<file path="src/rtl/branch_resolve_unit.sv">
// rtl/branch_resolve_unit.sv - in-flight branch prediction tracker, mispredict redirect and predictor training
//
// Purpose:
//   Holds every ID-stage prediction in a small FIFO until the ALU stage resolves the oldest one.
//   The resolution is compared against the prediction. A mispredict empties the FIFO, pulses
//   redirect/flush and bumps a saturating counter. Every resolution emits a predictor training update.
//
// Ports:
//   i_clock, i_reset            rising-edge clock, synchronous active-high reset
//   i_pred_*                    prediction push {pc, taken, target}; o_pred_ready = push accepted
//   i_res_*                     resolution of the oldest entry {taken, target}
//   o_redirect_valid/_pc        one-cycle PC redirect to the correct path
//   o_flush                     one-cycle flush of IF/ID and ID/EX
//   o_upd_valid/_idx/_taken     one-cycle predictor training request
//   o_mispredict_count          saturating mispredict counter
//   o_err_underflow             sticky: resolution arrived with nothing outstanding
module branch_resolve_unit #(
  parameter int DEPTH = 4,
  parameter int PC_W  = 32,
  parameter int IDX_W = 3,
  parameter int CNT_W = 16
) (
  input  logic             i_clock,
  input  logic             i_reset,
  input  logic             i_pred_valid,
  input  logic [PC_W-1:0]  i_pred_pc,
  input  logic             i_pred_taken,
  input  logic [PC_W-1:0]  i_pred_target,
  output logic             o_pred_ready,
  input  logic             i_res_valid,
  input  logic             i_res_taken,
  input  logic [PC_W-1:0]  i_res_target,
  output logic             o_redirect_valid,
  output logic [PC_W-1:0]  o_redirect_pc,
  output logic             o_flush,
  output logic             o_upd_valid,
  output logic [IDX_W-1:0] o_upd_idx,
  output logic             o_upd_taken,
  output logic [CNT_W-1:0] o_mispredict_count,
  output logic             o_err_underflow
);

  localparam int PTR_W = $clog2(DEPTH);
  localparam logic [PTR_W:0] DEPTH_CNT = (PTR_W+1)'(DEPTH);

  logic [PC_W-1:0]  r_pc_mem     [DEPTH];
  logic             r_taken_mem  [DEPTH];
  logic [PC_W-1:0]  r_target_mem [DEPTH];

  logic [PTR_W-1:0] r_wr_ptr;
  logic [PTR_W-1:0] r_rd_ptr;
  logic [PTR_W:0]   r_count;

  logic [PC_W-1:0]  w_head_pc;
  logic             w_head_taken;
  logic [PC_W-1:0]  w_head_target;
  logic             w_pop;
  logic             w_push;
  logic             w_mispredict;
  logic [PC_W-1:0]  w_correct_pc;

  assign w_head_pc     = r_pc_mem[r_rd_ptr];
  assign w_head_taken  = r_taken_mem[r_rd_ptr];
  assign w_head_target = r_target_mem[r_rd_ptr];

  // A resolution with nothing outstanding is not a pop; a push in the same cycle does not count,
  // since a new entry only becomes visible the cycle after it is written.
  assign w_pop = i_res_valid && (r_count != '0);

  // Target only matters when both sides agree the branch is taken.
  assign w_mispredict = w_pop &&
                        ((i_res_taken != w_head_taken) ||
                         (i_res_taken && w_head_taken && (i_res_target != w_head_target)));

  assign w_correct_pc = i_res_taken ? i_res_target : (w_head_pc + PC_W'(4));

  // A push alongside a mispredict is wrong-path, and during flush the ID stage still holds a
  // wrong-path instruction, so both cases refuse the push.
  assign o_pred_ready = (r_count < DEPTH_CNT) && !w_mispredict && !o_flush;
  assign w_push       = i_pred_valid && o_pred_ready;

  // Entry storage needs no reset: occupancy is tracked entirely by the pointers and count.
  always_ff @(posedge i_clock) begin
    if (w_push) begin
      r_pc_mem[r_wr_ptr]     <= i_pred_pc;
      r_taken_mem[r_wr_ptr]  <= i_pred_taken;
      r_target_mem[r_wr_ptr] <= i_pred_target;
    end
  end

  always_ff @(posedge i_clock) begin
    if (i_reset) begin
      r_wr_ptr           <= '0;
      r_rd_ptr           <= '0;
      r_count            <= '0;
      o_redirect_valid   <= 1'b0;
      o_redirect_pc      <= '0;
      o_flush            <= 1'b0;
      o_upd_valid        <= 1'b0;
      o_upd_idx          <= '0;
      o_upd_taken        <= 1'b0;
      o_mispredict_count <= '0;
      o_err_underflow    <= 1'b0;
    end else begin
      o_redirect_valid <= w_mispredict;
      o_flush          <= w_mispredict;
      o_upd_valid      <= w_pop;

      if (w_mispredict) begin
        o_redirect_pc <= w_correct_pc;
      end

      if (w_pop) begin
        o_upd_idx   <= w_head_pc[IDX_W+1:2];
        o_upd_taken <= i_res_taken;
      end

      if (i_res_valid && (r_count == '0)) begin
        o_err_underflow <= 1'b1;
      end

      if (w_mispredict) begin
        // Everything younger than the mispredicted branch is wrong-path.
        r_rd_ptr <= r_wr_ptr;
        r_count  <= '0;
        if (o_mispredict_count != '1) begin
          o_mispredict_count <= o_mispredict_count + CNT_W'(1);
        end
      end else begin
        if (w_push) begin
          r_wr_ptr <= r_wr_ptr + PTR_W'(1);
        end
        if (w_pop) begin
          r_rd_ptr <= r_rd_ptr + PTR_W'(1);
        end
        case ({w_push, w_pop})
          2'b10:   r_count <= r_count + (PTR_W+1)'(1);
          2'b01:   r_count <= r_count - (PTR_W+1)'(1);
          default: r_count <= r_count;
        endcase
      end
    end
  end

endmodule

</file>
<file path="config.mk">
export PLATFORM = asap7
export DESIGN_NAME = branch_resolve_unit
export DESIGN_NICKNAME = d
export VERILOG_FILES = /design/src/rtl/branch_resolve_unit.sv
export SDC_FILE = /design/constraint.sdc
export NUM_CORES = 1
export LEC_CHECK = 0
export ABC_AREA = 1
export CAP_MARGIN = 10
export CORE_MARGIN = 3
export CORE_UTILIZATION = 45
export CORNER = TC
export CTS_CLUSTER_SIZE = 25
export DETAILED_ROUTE_END_ITERATION = 12
export DONT_BUFFER_PORTS = 1
export MAX_ROUTING_LAYER = M5
export PLACE_DENSITY = 0.65
export RECOVER_POWER = 25
export SLEW_MARGIN = 10
export SYNTH_ARGS = -nofsm -noshare
export SYNTH_HDL_FRONTEND = slang
export SYNTH_SLANG_ARGS = --single-unit
</file>
<file path="constraint.sdc">
# times in ps, capacitances in fF
create_clock -name i_clock -period 480 [get_ports i_clock]
set_input_delay 72 -clock i_clock [delete_from_list [all_inputs] [get_ports i_clock]]
set_output_delay 72 -clock i_clock [all_outputs]
set_load 5 [all_outputs]
</file>
# Yosys cells after proc, flatten, opt, wreduce, memory -nomap -nowiden

Memories as Yosys holds them, arrays and structs flattened. A register that Yosys moved wholly into a read port is not among the register bits.
Index checks and enable logic that the tools add are counted.

Flip-flop bits (word level): 62
Memory bits (writable): 260
Bits of input ports: 102
Output and inout port bits: 57
Word-level logic and storage cells: 56
Memories: 3

Memory list:

| memory       | depth | bits a word | read ports | clocked after Yosys merged registers in | wr ports | RTL line | RTL |
|---|---|---|---|---|---|---|---|
| r_pc_mem     | 4     | 32          | 1          | 1                                       | 1        | 46       | `logic [PC_W-1:0] r_pc_mem [DEPTH];` |
| r_target_mem | 4     | 32          | 1          | 1                                       | 1        | 48       | `logic [PC_W-1:0] r_target_mem [DEPTH];` |
| r_taken_mem  | 4     | 1           | 1          | 1                                       | 1        | 47       | `logic r_taken_mem [DEPTH];` |

Add/sub/neg operators: 6
$lt $le $gt $ge: 1
Eq/ne operators: 5
Mux-type cells: 12
Bitwise logic cells: 1
Reduce and logical (&&, ||, !) cells: 18

Operators with widths:

| kind                                                               | number |
|---|---|
| 32-bit by 3-bit adder with 32-bit output, second input constant    | 1 |
| 32-bit two-way mux                                                 | 1 |
| 32-bit inequality test                                             | 1 |
| 16-bit by 1-bit adder with 16-bit output, second input constant    | 1 |
| 2-bit two-way mux                                                  | 8 |
| 16-bit inequality test, second input constant                      | 1 |
| 1-bit logical AND                                                  | 8 |
| 3-bit case mux with 2 select lines                                 | 1 |
| 2-bit by 1-bit adder with 2-bit output, second input constant      | 2 |
| 2-bit AND reduction                                                | 2 |
| 2-bit nonzero test                                                 | 2 |
| 3-bit by 1-bit adder with 3-bit output, second input constant      | 1 |
| 3-bit logical NOT                                                  | 1 |
| 3-bit less-than comparator, second input constant                  | 1 |
| 3-bit nonzero test                                                 | 1 |
| 3-bit by 1-bit subtractor with 3-bit output, second input constant | 1 |
| 2-bit by 1-bit == test with 1-bit output, second input constant    | 1 |
| 2-bit == test, second input constant                               | 1 |
| 1-bit logical NOT                                                  | 2 |
| 1-bit two-way mux                                                  | 2 |
| 2-bit OR reduction                                                 | 1 |
| 1-bit logical OR                                                   | 1 |
| 1-bit inequality test                                              | 1 |
| 1-bit NOT                                                          | 1 |

# Longest topological paths before layout

Gate-level depths: netlist (run 1).

Depth after elaboration: 10
Depth in mapped cells: 18
Mapped depth without buffers: 16

# Worst setup path after synthesis (run 1)

Ideal clock, no wire load.

Path kind: flip-flop to flip-flop
Start point: register with a tool-made name
End point: register r_wr_ptr[1]
Arrival time: 451.1 ps
Data required time: 459.8 ps
Slack: 8.7 ps
Stages on the path, launching flop included: 17
Buffers on the path: 4
Clock period less this slack: 471.3 ps
Cells stage by stage: DFFHQNx1 BUFx6f BUFx6f BUFx6f OAI21x1 NOR2x1 NOR3x1 NOR2x1 NAND2x1 NOR3x1 NAND3x1 OAI21x1 NAND3x2 NOR2x2 NAND2x2 BUFx6f AND3x2

RTL lines:

| element                | RTL line | RTL |
|---|---|---|
| end signal: assignment | 131      | `r_wr_ptr <= r_wr_ptr + PTR_W'(1);` |
| end: declaration       | 50       | `logic [PTR_W-1:0] r_wr_ptr;` |

==> metrics.log, run 1 <==
[metrics] Final min period: 531.4 ps
[metrics] adder and majority cell fraction of the synthesized area: 0
[metrics] critical path, cell by cell: INVx4 -> BUFx12f -> NOR2x1 -> NOR2x1 -> BUFx3 -> OAI21x1 -> NAND2x1 -> NOR2x1 -> NAND2x1 -> NOR2x1 -> NAND3x1 -> OAI21x1 -> NAND3x2 -> BUFx6f -> NOR2x2 -> NAND2x2 -> BUFx6f -> BUFx12f -> NAND2x1 -> NAND2x1
[metrics] worst path required time: 556 ps
[metrics] overall overflow remaining after global route: 0
[metrics] maximum net fanout on the critical path: 22
[metrics] Mapped Cells: 2372
[metrics] worst hold path depth: 3
[metrics] leading cell type by number of instances after synthesis: NAND2x1_ASAP7_75t_R
[metrics] Inserted Clock Buffers: 20
[metrics] number of flip-flops and latches in the synthesized netlist: between 300 and 400
[metrics] Post-layout nets: 2675
[metrics] Yosys top cell area share: 0.3420
[metrics] starting DRC count in detailed routing: 330
[metrics] crit path DAT: 607 ps
[metrics] via-per-instance ratio: around 7.6
[metrics] number of iterations in the first detailed-routing pass: 4
[metrics] unrepaired setup endpoints after global routing: true
[metrics] total leakage power: 288.7 nW
[metrics] netlist area before placement: 276.2 um2
[metrics] total area of multi-input combinational cells: 160.0 um2
[metrics] Yosys top cell by area: DFFHQNx1_ASAP7_75t_R
[metrics] simple-gate share of the synthesized area: 0.3156
[metrics] final setup vio count: 304
[metrics] worst skew pair latency: 96 ps
[metrics] violations in the final reports: setup timing
[metrics] max cap viols: 0
[metrics] proportion of synthesized chip area in sequential cells: 0.3420
[metrics] standard cell with the maximum stage delay on the critical path: DFFHQNx3_ASAP7_75t_R
[metrics] HPWL after detailed placement: 5164 um
[metrics] Final Hold Fails: 0
[metrics] clock skew: 11.14 ps
[metrics] Residual DRC: 0
[metrics] number of global-route vias before repair: about 19000
[metrics] period utilisation layout: 1.107
[metrics] average footprint of a synthesized cell: 0.1165 um2
[metrics] Async SR Flop Fraction: 0
[metrics] sequential cell area: between 90 and 100 um2
[metrics] Routed Wire Length: 7619 um
[metrics] CTS clock-pin slew for the worst setup and hold paths: about 19 ps
[metrics] peak supply drop: 4.056 mV
[metrics] Hold Path Origin: i_res_target[22]
[metrics] global router's overall resource usage: 0.1177
[metrics] floorplan die area: ~950 um2
[metrics] area share of xor/xnor cells in the synthesized design: 0.01335
[metrics] Pins Over Slew Limit: 0
[metrics] antenna fix cells: 0
[metrics] complex-gate fraction of the synthesized area: 0.2325
[metrics] number of distinct library cells after synthesis: 37
[metrics] effective utilization at floorplan: 0.4596
[metrics] worst hold-check slack: roughly 3.6 ps
[metrics] sinks on the clock net: 324
[metrics] R2R setup slack: -51 ps
[metrics] detailed-route wire length per cell: ~2.8 um
[metrics] worst reg2reg path endpoint: r_pc_mem[3][14]
[metrics] total number of vias: about 21000
[metrics] htree depth: 1
[metrics] global-route wire length before repair: about 11000 um
[metrics] horizontal die dimension: 30.78 um
[metrics] Worst Setup End Kind: flop
[metrics] TritonCTS clock tree: built
[metrics] primary flip-flop cell chosen by synthesis mapping: DFFHQNx1_ASAP7_75t_R
[metrics] fraction of layout instances using a drive strength above 1: 0.2412
[metrics] kind of launch point of the worst setup path: flop
[metrics] status: finished, violations left
[metrics] Tightest Hold Check Type: primary input to flop
[metrics] Achievable Freq: 1.882 GHz
[metrics] P per Cell Area: ~15000 nW/um2
[metrics] Core Footprint: 601.0 um2
[metrics] dominant combinational cell family by area after synthesis: simple AND/OR/NAND/NOR gates
[metrics] number of I/O pins: 159
[metrics] Least-Margin Pin Slew: 236.7 ps
[metrics] Worst path max stage delay: between 80 and 90 ps
[metrics] height of the die: 30.78 um
[metrics] maximum number of pins on one net before global-route repair: 87
[metrics] Worst Hold Path EP: o_redirect_pc[22]
[metrics] number of placement rows: 90
[metrics] Root Buffer Master: BUFx8_ASAP7_75t_R
[metrics] number of fill cells: ~3100
[metrics] final weighted congestion in routability-driven placement: 0.6333
[metrics] layout overhead on the synthesized area: 15.49%
[metrics] net count after synthesis: 2474
[metrics] Slew HR: 0.2603
[metrics] minimum setup slack in the final design: -51.40 ps
[metrics] yosys warns: 1
[metrics] leading post-synthesis cells by cell area: DFFHQNx1_ASAP7_75t_R (34%), NAND2x1_ASAP7_75t_R (12%), NOR2x1_ASAP7_75t_R (9.9%), AO21x1_ASAP7_75t_R (9.4%), OAI21x1_ASAP7_75t_R (6.3%)
[metrics] kind of critical path: flop to flop
[metrics] reg2reg path depth: 20
[metrics] Total Power: 0.004821 W
[metrics] Bufs on Longest Clock Path: 3
[metrics] number of buffer cells added on primary ports: 0
[metrics] residual antenna-violating net count after detailed routing: 0
[metrics] top post-synthesis cells by count: NAND2x1_ASAP7_75t_R (375), DFFHQNx1_ASAP7_75t_R (324), NOR2x1_ASAP7_75t_R (314)
## sequential cells by signal (all words and copies together), names as in the netlist, named ones only
name                count
o_flush                 1
r_taken_mem             4
r_target_mem          128
o_upd_idx               3
o_upd_valid             1
o_err_underflow         1
r_pc_mem              128
o_mispredict_count     16
o_redirect_pc          32
r_wr_ptr                2
r_rd_ptr                2
o_upd_taken             1
r_count                 3
## final cells by class
type | count | share of cell area
clock buffer | 33 | 0.02390
inverter | 296 | 0.04109
sequential | 324 | 0.2965
clock inverter | 3 | 0.002788
tap | 180 | 0.01645
multi-input combinational | 1587 | 0.5015
timing repair buffer | 344 | 0.1178
## per-stage QoR
step	util	instance area (um2)	worst slack [ps]	instances	setup TNS, ps
after global routing	0.5308	319.0	-61.87	2767	-13281
final	0.5308	319.0	-51.40	2767	-9857
after CTS	0.5132	308.5	-38.02	2726	-4487
after detailed placement	0.4717	283.5	-25.26	2532	-2566
after floorplan	-	276.2	8.739	2372	0
after global placement	0.4717	283.5	-12.55	2532	-781.2
## power by group
part           switching, W  internal, W  total, W
sequential         0.000263      0.00144   0.00170
clock              0.000300     0.000331  0.000631
combinational       0.00135      0.00113   0.00249
total               0.00192      0.00290   0.00482
## cell usage in the layout, fill, tap and decap left out, types with 5 or more instances in the layout
master	count
NAND2x1_ASAP7_75t_R	326
DFFHQNx1_ASAP7_75t_R	320
AO21x1_ASAP7_75t_R	297
INVx1_ASAP7_75t_R	290
NOR2x1_ASAP7_75t_R	281
OAI21x1_ASAP7_75t_R	149
BUFx2_ASAP7_75t_R	136
OR4x1_ASAP7_75t_R	130
BUFx3_ASAP7_75t_R	117
AOI21x1_ASAP7_75t_R	82
AND2x2_ASAP7_75t_R	54
BUFx6f_ASAP7_75t_R	54
NAND2x2_ASAP7_75t_R	51
NOR2x2_ASAP7_75t_R	36
OA21x2_ASAP7_75t_R	31
BUFx12f_ASAP7_75t_R	27
OR2x2_ASAP7_75t_R	23
BUFx16f_ASAP7_75t_R	20
XOR2x2_ASAP7_75t_R	19
OAI22x1_ASAP7_75t_R	18
NAND3x1_ASAP7_75t_R	14
BUFx4f_ASAP7_75t_R	13
AND3x1_ASAP7_75t_R	12
OA22x2_ASAP7_75t_R	12
AO32x1_ASAP7_75t_R	12
AO22x1_ASAP7_75t_R	9
NOR3x1_ASAP7_75t_R	8
OR3x1_ASAP7_75t_R	5
AOI211x1_ASAP7_75t_R	5
BUFx10_ASAP7_75t_R	5
## per-layer routing
| layer | global-route usage | wire length (um) |
|---|---|---|
| M2 | 0.2094 | 2850 |
| M3 | 0.1815 | 3605 |
| M4 | 0.02421 | 849 |
| M5 | 0.02371 | 313 |
| M6 | - | 0 |
| M7 | - | 0 |
## worst max path at each step
| stage | slack, ps | end |
|---|---|---|
| after global routing | -62 | r_pc_mem[3][14] |
| after floorplan | 9 | r_wr_ptr[1] |
| after detailed placement | -25 | r_target_mem[1][4] |
| after global placement | -13 | r_target_mem[1][3] |
| after CTS | -38 | o_pred_ready |
| final | -51 | r_pc_mem[3][14] |
## cell families (layout without fill, tap and decap cells)
family	count (synthesis)	in the layout
AND/OR/NAND/NOR	947	947
buffers and inverters	461	676
AO/OA/AOI/OAI	617	617
flip-flops	324	324
XOR/XNOR	23	23
## repair_timing
action                     CTS  global route
pin swaps                    8            33
gates resized for setup     89           122
hold buffers               127             4
setup endpoints to repair  262           311
setup buffers               18            28
gates cloned                13            12
hold endpoints to repair   281             7
## critical path, delay by kind of cell (launching register included)
kind                   cells  cell delay [ps]
AO/OA/AOI/OAI              2               31
AND/OR/NAND/NOR           12              232
flip-flops                 1               86
buffers and inverters      6              132
(Power assumes the default switching activity.)
==> run 2: changes to the inputs <==
Settings changed: CTS_BUF_LIST set to BUFx8_ASAP7_75t_R.
==> run 2 against run 1 <==
The run still ends with setup timing unresolved. Critical path depth stayed put. Final cell count is 0.65% higher. Global-route usage is 0.17 points higher. Combinational power is 7% higher. Non-clock buffer count is 18 lower. Maximum frequency is 0.85% higher. Total power is 5.0% higher. Flip-flop and latch count stayed put. Sequential power hardly changed. Core utilization is 1.5 points higher. Largest power group unchanged.
==> metrics.log, run 2 (same netlist as run 1, synthesis figures left out) <==
[metrics] status: finished, violations left
[metrics] violations in the final reports: setup timing
[metrics] global-route wire length before repair: 10860 um (+0.69%)
[metrics] floorplan die area: 947.2 um2 (unchanged)
[metrics] number of fill cells: 3003 (-3.8%)
[metrics] worst hold-check slack: 4.979 ps (+1.421 ps)
[metrics] worst skew pair latency: 88 ps (-8 ps)
[metrics] sinks on the clock net: 324 (unchanged)
[metrics] number of global-route vias before repair: 18478 (-0.32%)
[metrics] sum of M4 wire segment lengths after detailed routing: 984 um (+16%)
[metrics] post-route design area: 327.8 um2 (+2.8%)
[metrics] Worst Setup End Kind: flop
[metrics] starting DRC count in detailed routing: 348 (+5.5%)
[metrics] unrepaired setup endpoints after global routing: true
[metrics] Root Buffer Master: BUFx8_ASAP7_75t_R
[metrics] total number of vias: 21298 (+1.4%)
[metrics] number of buffer cells added on primary ports: 0 (unchanged)
[metrics] fraction of layout instances using a drive strength above 1: 0.2553 (+0.01407)
[metrics] Residual DRC: 0 (unchanged)
[metrics] worst path required time: 553 ps (-3 ps)
[metrics] TritonCTS clock tree: built
[metrics] Hold Path Origin: i_pred_target[15]
[metrics] final weighted congestion in routability-driven placement: 0.6333 (unchanged)
[metrics] total leakage power: 303.6 nW (+5.1%)
[metrics] Post-layout nets: 2680 (+0.19%)
[metrics] M3 wire len: 3832 um (+6.3%)
[metrics] clock skew: 6.671 ps (-4.474 ps)
[metrics] HPWL after detailed placement: 5164 um (unchanged)
[metrics] leading registers by flop count: r_pc_mem x128, r_target_mem x128, o_redirect_pc x32
[metrics] final setup vio count: 300 (-1.3%)
[metrics] antenna fix cells: 0 (unchanged)
[metrics] Final Hold Fails: 0 (unchanged)
[metrics] via-per-instance ratio: 7.647 (+0.75%)
[metrics] overall overflow remaining after global route: 0 (unchanged)
[metrics] residual antenna-violating net count after detailed routing: 0 (unchanged)
[metrics] Achievable Freq: 1.898 GHz (+0.85%)
[metrics] max cap viols: 0 (unchanged)
[metrics] detailed-route wire length per cell: 2.887 um (+4.8%)
[metrics] number of iterations in the first detailed-routing pass: 4 (unchanged)
[metrics] most used cells in the layout excluding fill and tap cells: DFFHQNx1_ASAP7_75t_R (320), NAND2x1_ASAP7_75t_R (319), INVx1_ASAP7_75t_R (303), AO21x1_ASAP7_75t_R (297), NOR2x1_ASAP7_75t_R (252)
[metrics] reg2reg path depth: 20 (unchanged)
[metrics] crit path DAT: 600 ps (-7 ps)
[metrics] P per Cell Area: 15450 nW/um2 (+2.2%)
[metrics] Tightest Hold Check Type: primary input to flop
[metrics] number of I/O pins: 159 (unchanged)
[metrics] height of the die: 30.78 um (unchanged)
[metrics] Inserted Clock Buffers: 42 (+110%)
[metrics] Least-Margin Pin Slew: 230.7 ps (-6.018 ps)
[metrics] worst hold path depth: 3 (unchanged)
[metrics] number of placed instances with taps included: 2532 (unchanged)
[metrics] htree depth: 2 (+1)
[metrics] kind of launch point of the worst setup path: flop
[metrics] final instance count without filler cells: 2785 (+0.65%)
[metrics] peak supply drop: 4.387 mV (+8.2%)
[metrics] Final TNS setup: -7584 ps (+2273 ps)
[metrics] horizontal die dimension: 30.78 um (unchanged)
[metrics] Routed Wire Length: 8040 um (+5.5%)
[metrics] maximum net fanout on the critical path: 8 (-64%)
[metrics] Bufs on Longest Clock Path: 3 (unchanged)
[metrics] Cell Area, Placed: 283.5 um2 (unchanged)
[metrics] global router's overall resource usage: 0.1194 (+0.001698)
[metrics] Pins Over Slew Limit: 0 (unchanged)
[metrics] CTS clock-pin slew for the worst setup and hold paths: 16 ps (-3 ps)
[metrics] detailed-routing wirelength on M2: 2872 um (+0.77%)
[metrics] kind of critical path: flop to flop
[metrics] leading cell type in the layout, fill and taps excluded: DFFHQNx1_ASAP7_75t_R
[metrics] Final min period: 526.9 ps (-4.490 ps)
[metrics] Slew HR: 0.2792 (+0.01881)
[metrics] period utilisation layout: 1.098 (-0.009355)
[metrics] R2R setup slack: -47 ps (+4 ps)
[metrics] number of placement rows: 90 (unchanged)
[metrics] Core Footprint: 601.0 um2 (unchanged)
[metrics] worst setup slack after placement: -25.26 ps (unchanged)
[metrics] layout overhead on the synthesized area: 18.68%
[metrics] effective utilization at floorplan: 0.4596 (unchanged)
[metrics] minimum setup slack in the final design: -46.91 ps (+4.490 ps)
[metrics] maximum number of pins on one net before global-route repair: 87 (unchanged)
==> run 2: metal layers <==
layer  track usage  vias up  part of all wire
M3          0.1815     1373              0.48
M5         0.02476        0             0.044
M7               -        -                 0
M1               -     8087                 -
M4         0.03089      194              0.12
M6               -        0                 0
M2          0.2091    11644              0.36
==> run 2: final timing paths <==
path	to
max	r_pc_mem[3][16]
min	r_target_mem[3][15]
max reg2reg	r_pc_mem[3][16]
min reg2reg	o_redirect_pc[22]
==> run 2: through the flow <==
stage | util | power [W]
after floorplan | - | 0.003607
after global placement | 0.4717 | 0.003933
after detailed placement | 0.4717 | 0.003954
after CTS | 0.5109 | 0.004737
after global routing | 0.5455 | 0.005216
final | 0.5455 | 0.005064
==> run 2: layout make-up <==
cell class              instances  area, um2  share of cell area
clock buffers                  51      8.923             0.02722
flip-flops and latches        324      94.58              0.2885
well taps                     180      5.249             0.01601
clock inverters                20      1.123            0.003424
multi-input cells            1588      162.2              0.4949
repair buffers                326      42.63              0.1300
inverters                     296      13.09             0.03994
==> run 2: where the power goes <==
group	internal (W)	switching (W)
logic	0.00125	0.00141
registers	0.00144	0.000276
clock network	0.000369	0.000307
==> run 2: what timing repair did <==
item / CTS / global route
hold buffers: 74 / 0
hold endpoints to repair: 263 / 0
cloned: 13 / 36
setup endpoints to repair: 254 / 310
setup buffers: 24 / 46
resized for setup: 89 / 247
pin swaps: 6 / 67
==> run 2: critical path, stage by stage, from the launching register on <==
cell	delay (ps)
DFFHQNx3_ASAP7_75t_R	85
BUFx6f_ASAP7_75t_R	32
BUFx12f_ASAP7_75t_R	23
BUFx12f_ASAP7_75t_R	18
OR2x2_ASAP7_75t_R	23
AOI21x1_ASAP7_75t_R	13
OAI21x1_ASAP7_75t_R	16
NAND2x1_ASAP7_75t_R	20
NOR2x1_ASAP7_75t_R	14
NAND2x1_ASAP7_75t_R	16
NOR2x1_ASAP7_75t_R	16
NAND3x1_ASAP7_75t_R	19
OAI21x1_ASAP7_75t_R	22
NAND3x2_ASAP7_75t_R	24
BUFx6f_ASAP7_75t_R	23
NOR2x2_ASAP7_75t_R	14
NAND2x2_ASAP7_75t_R	32
BUFx6f_ASAP7_75t_R	28
BUFx16f_ASAP7_75t_R	21
NAND2x2_ASAP7_75t_R	13
NAND2x1_ASAP7_75t_R	14
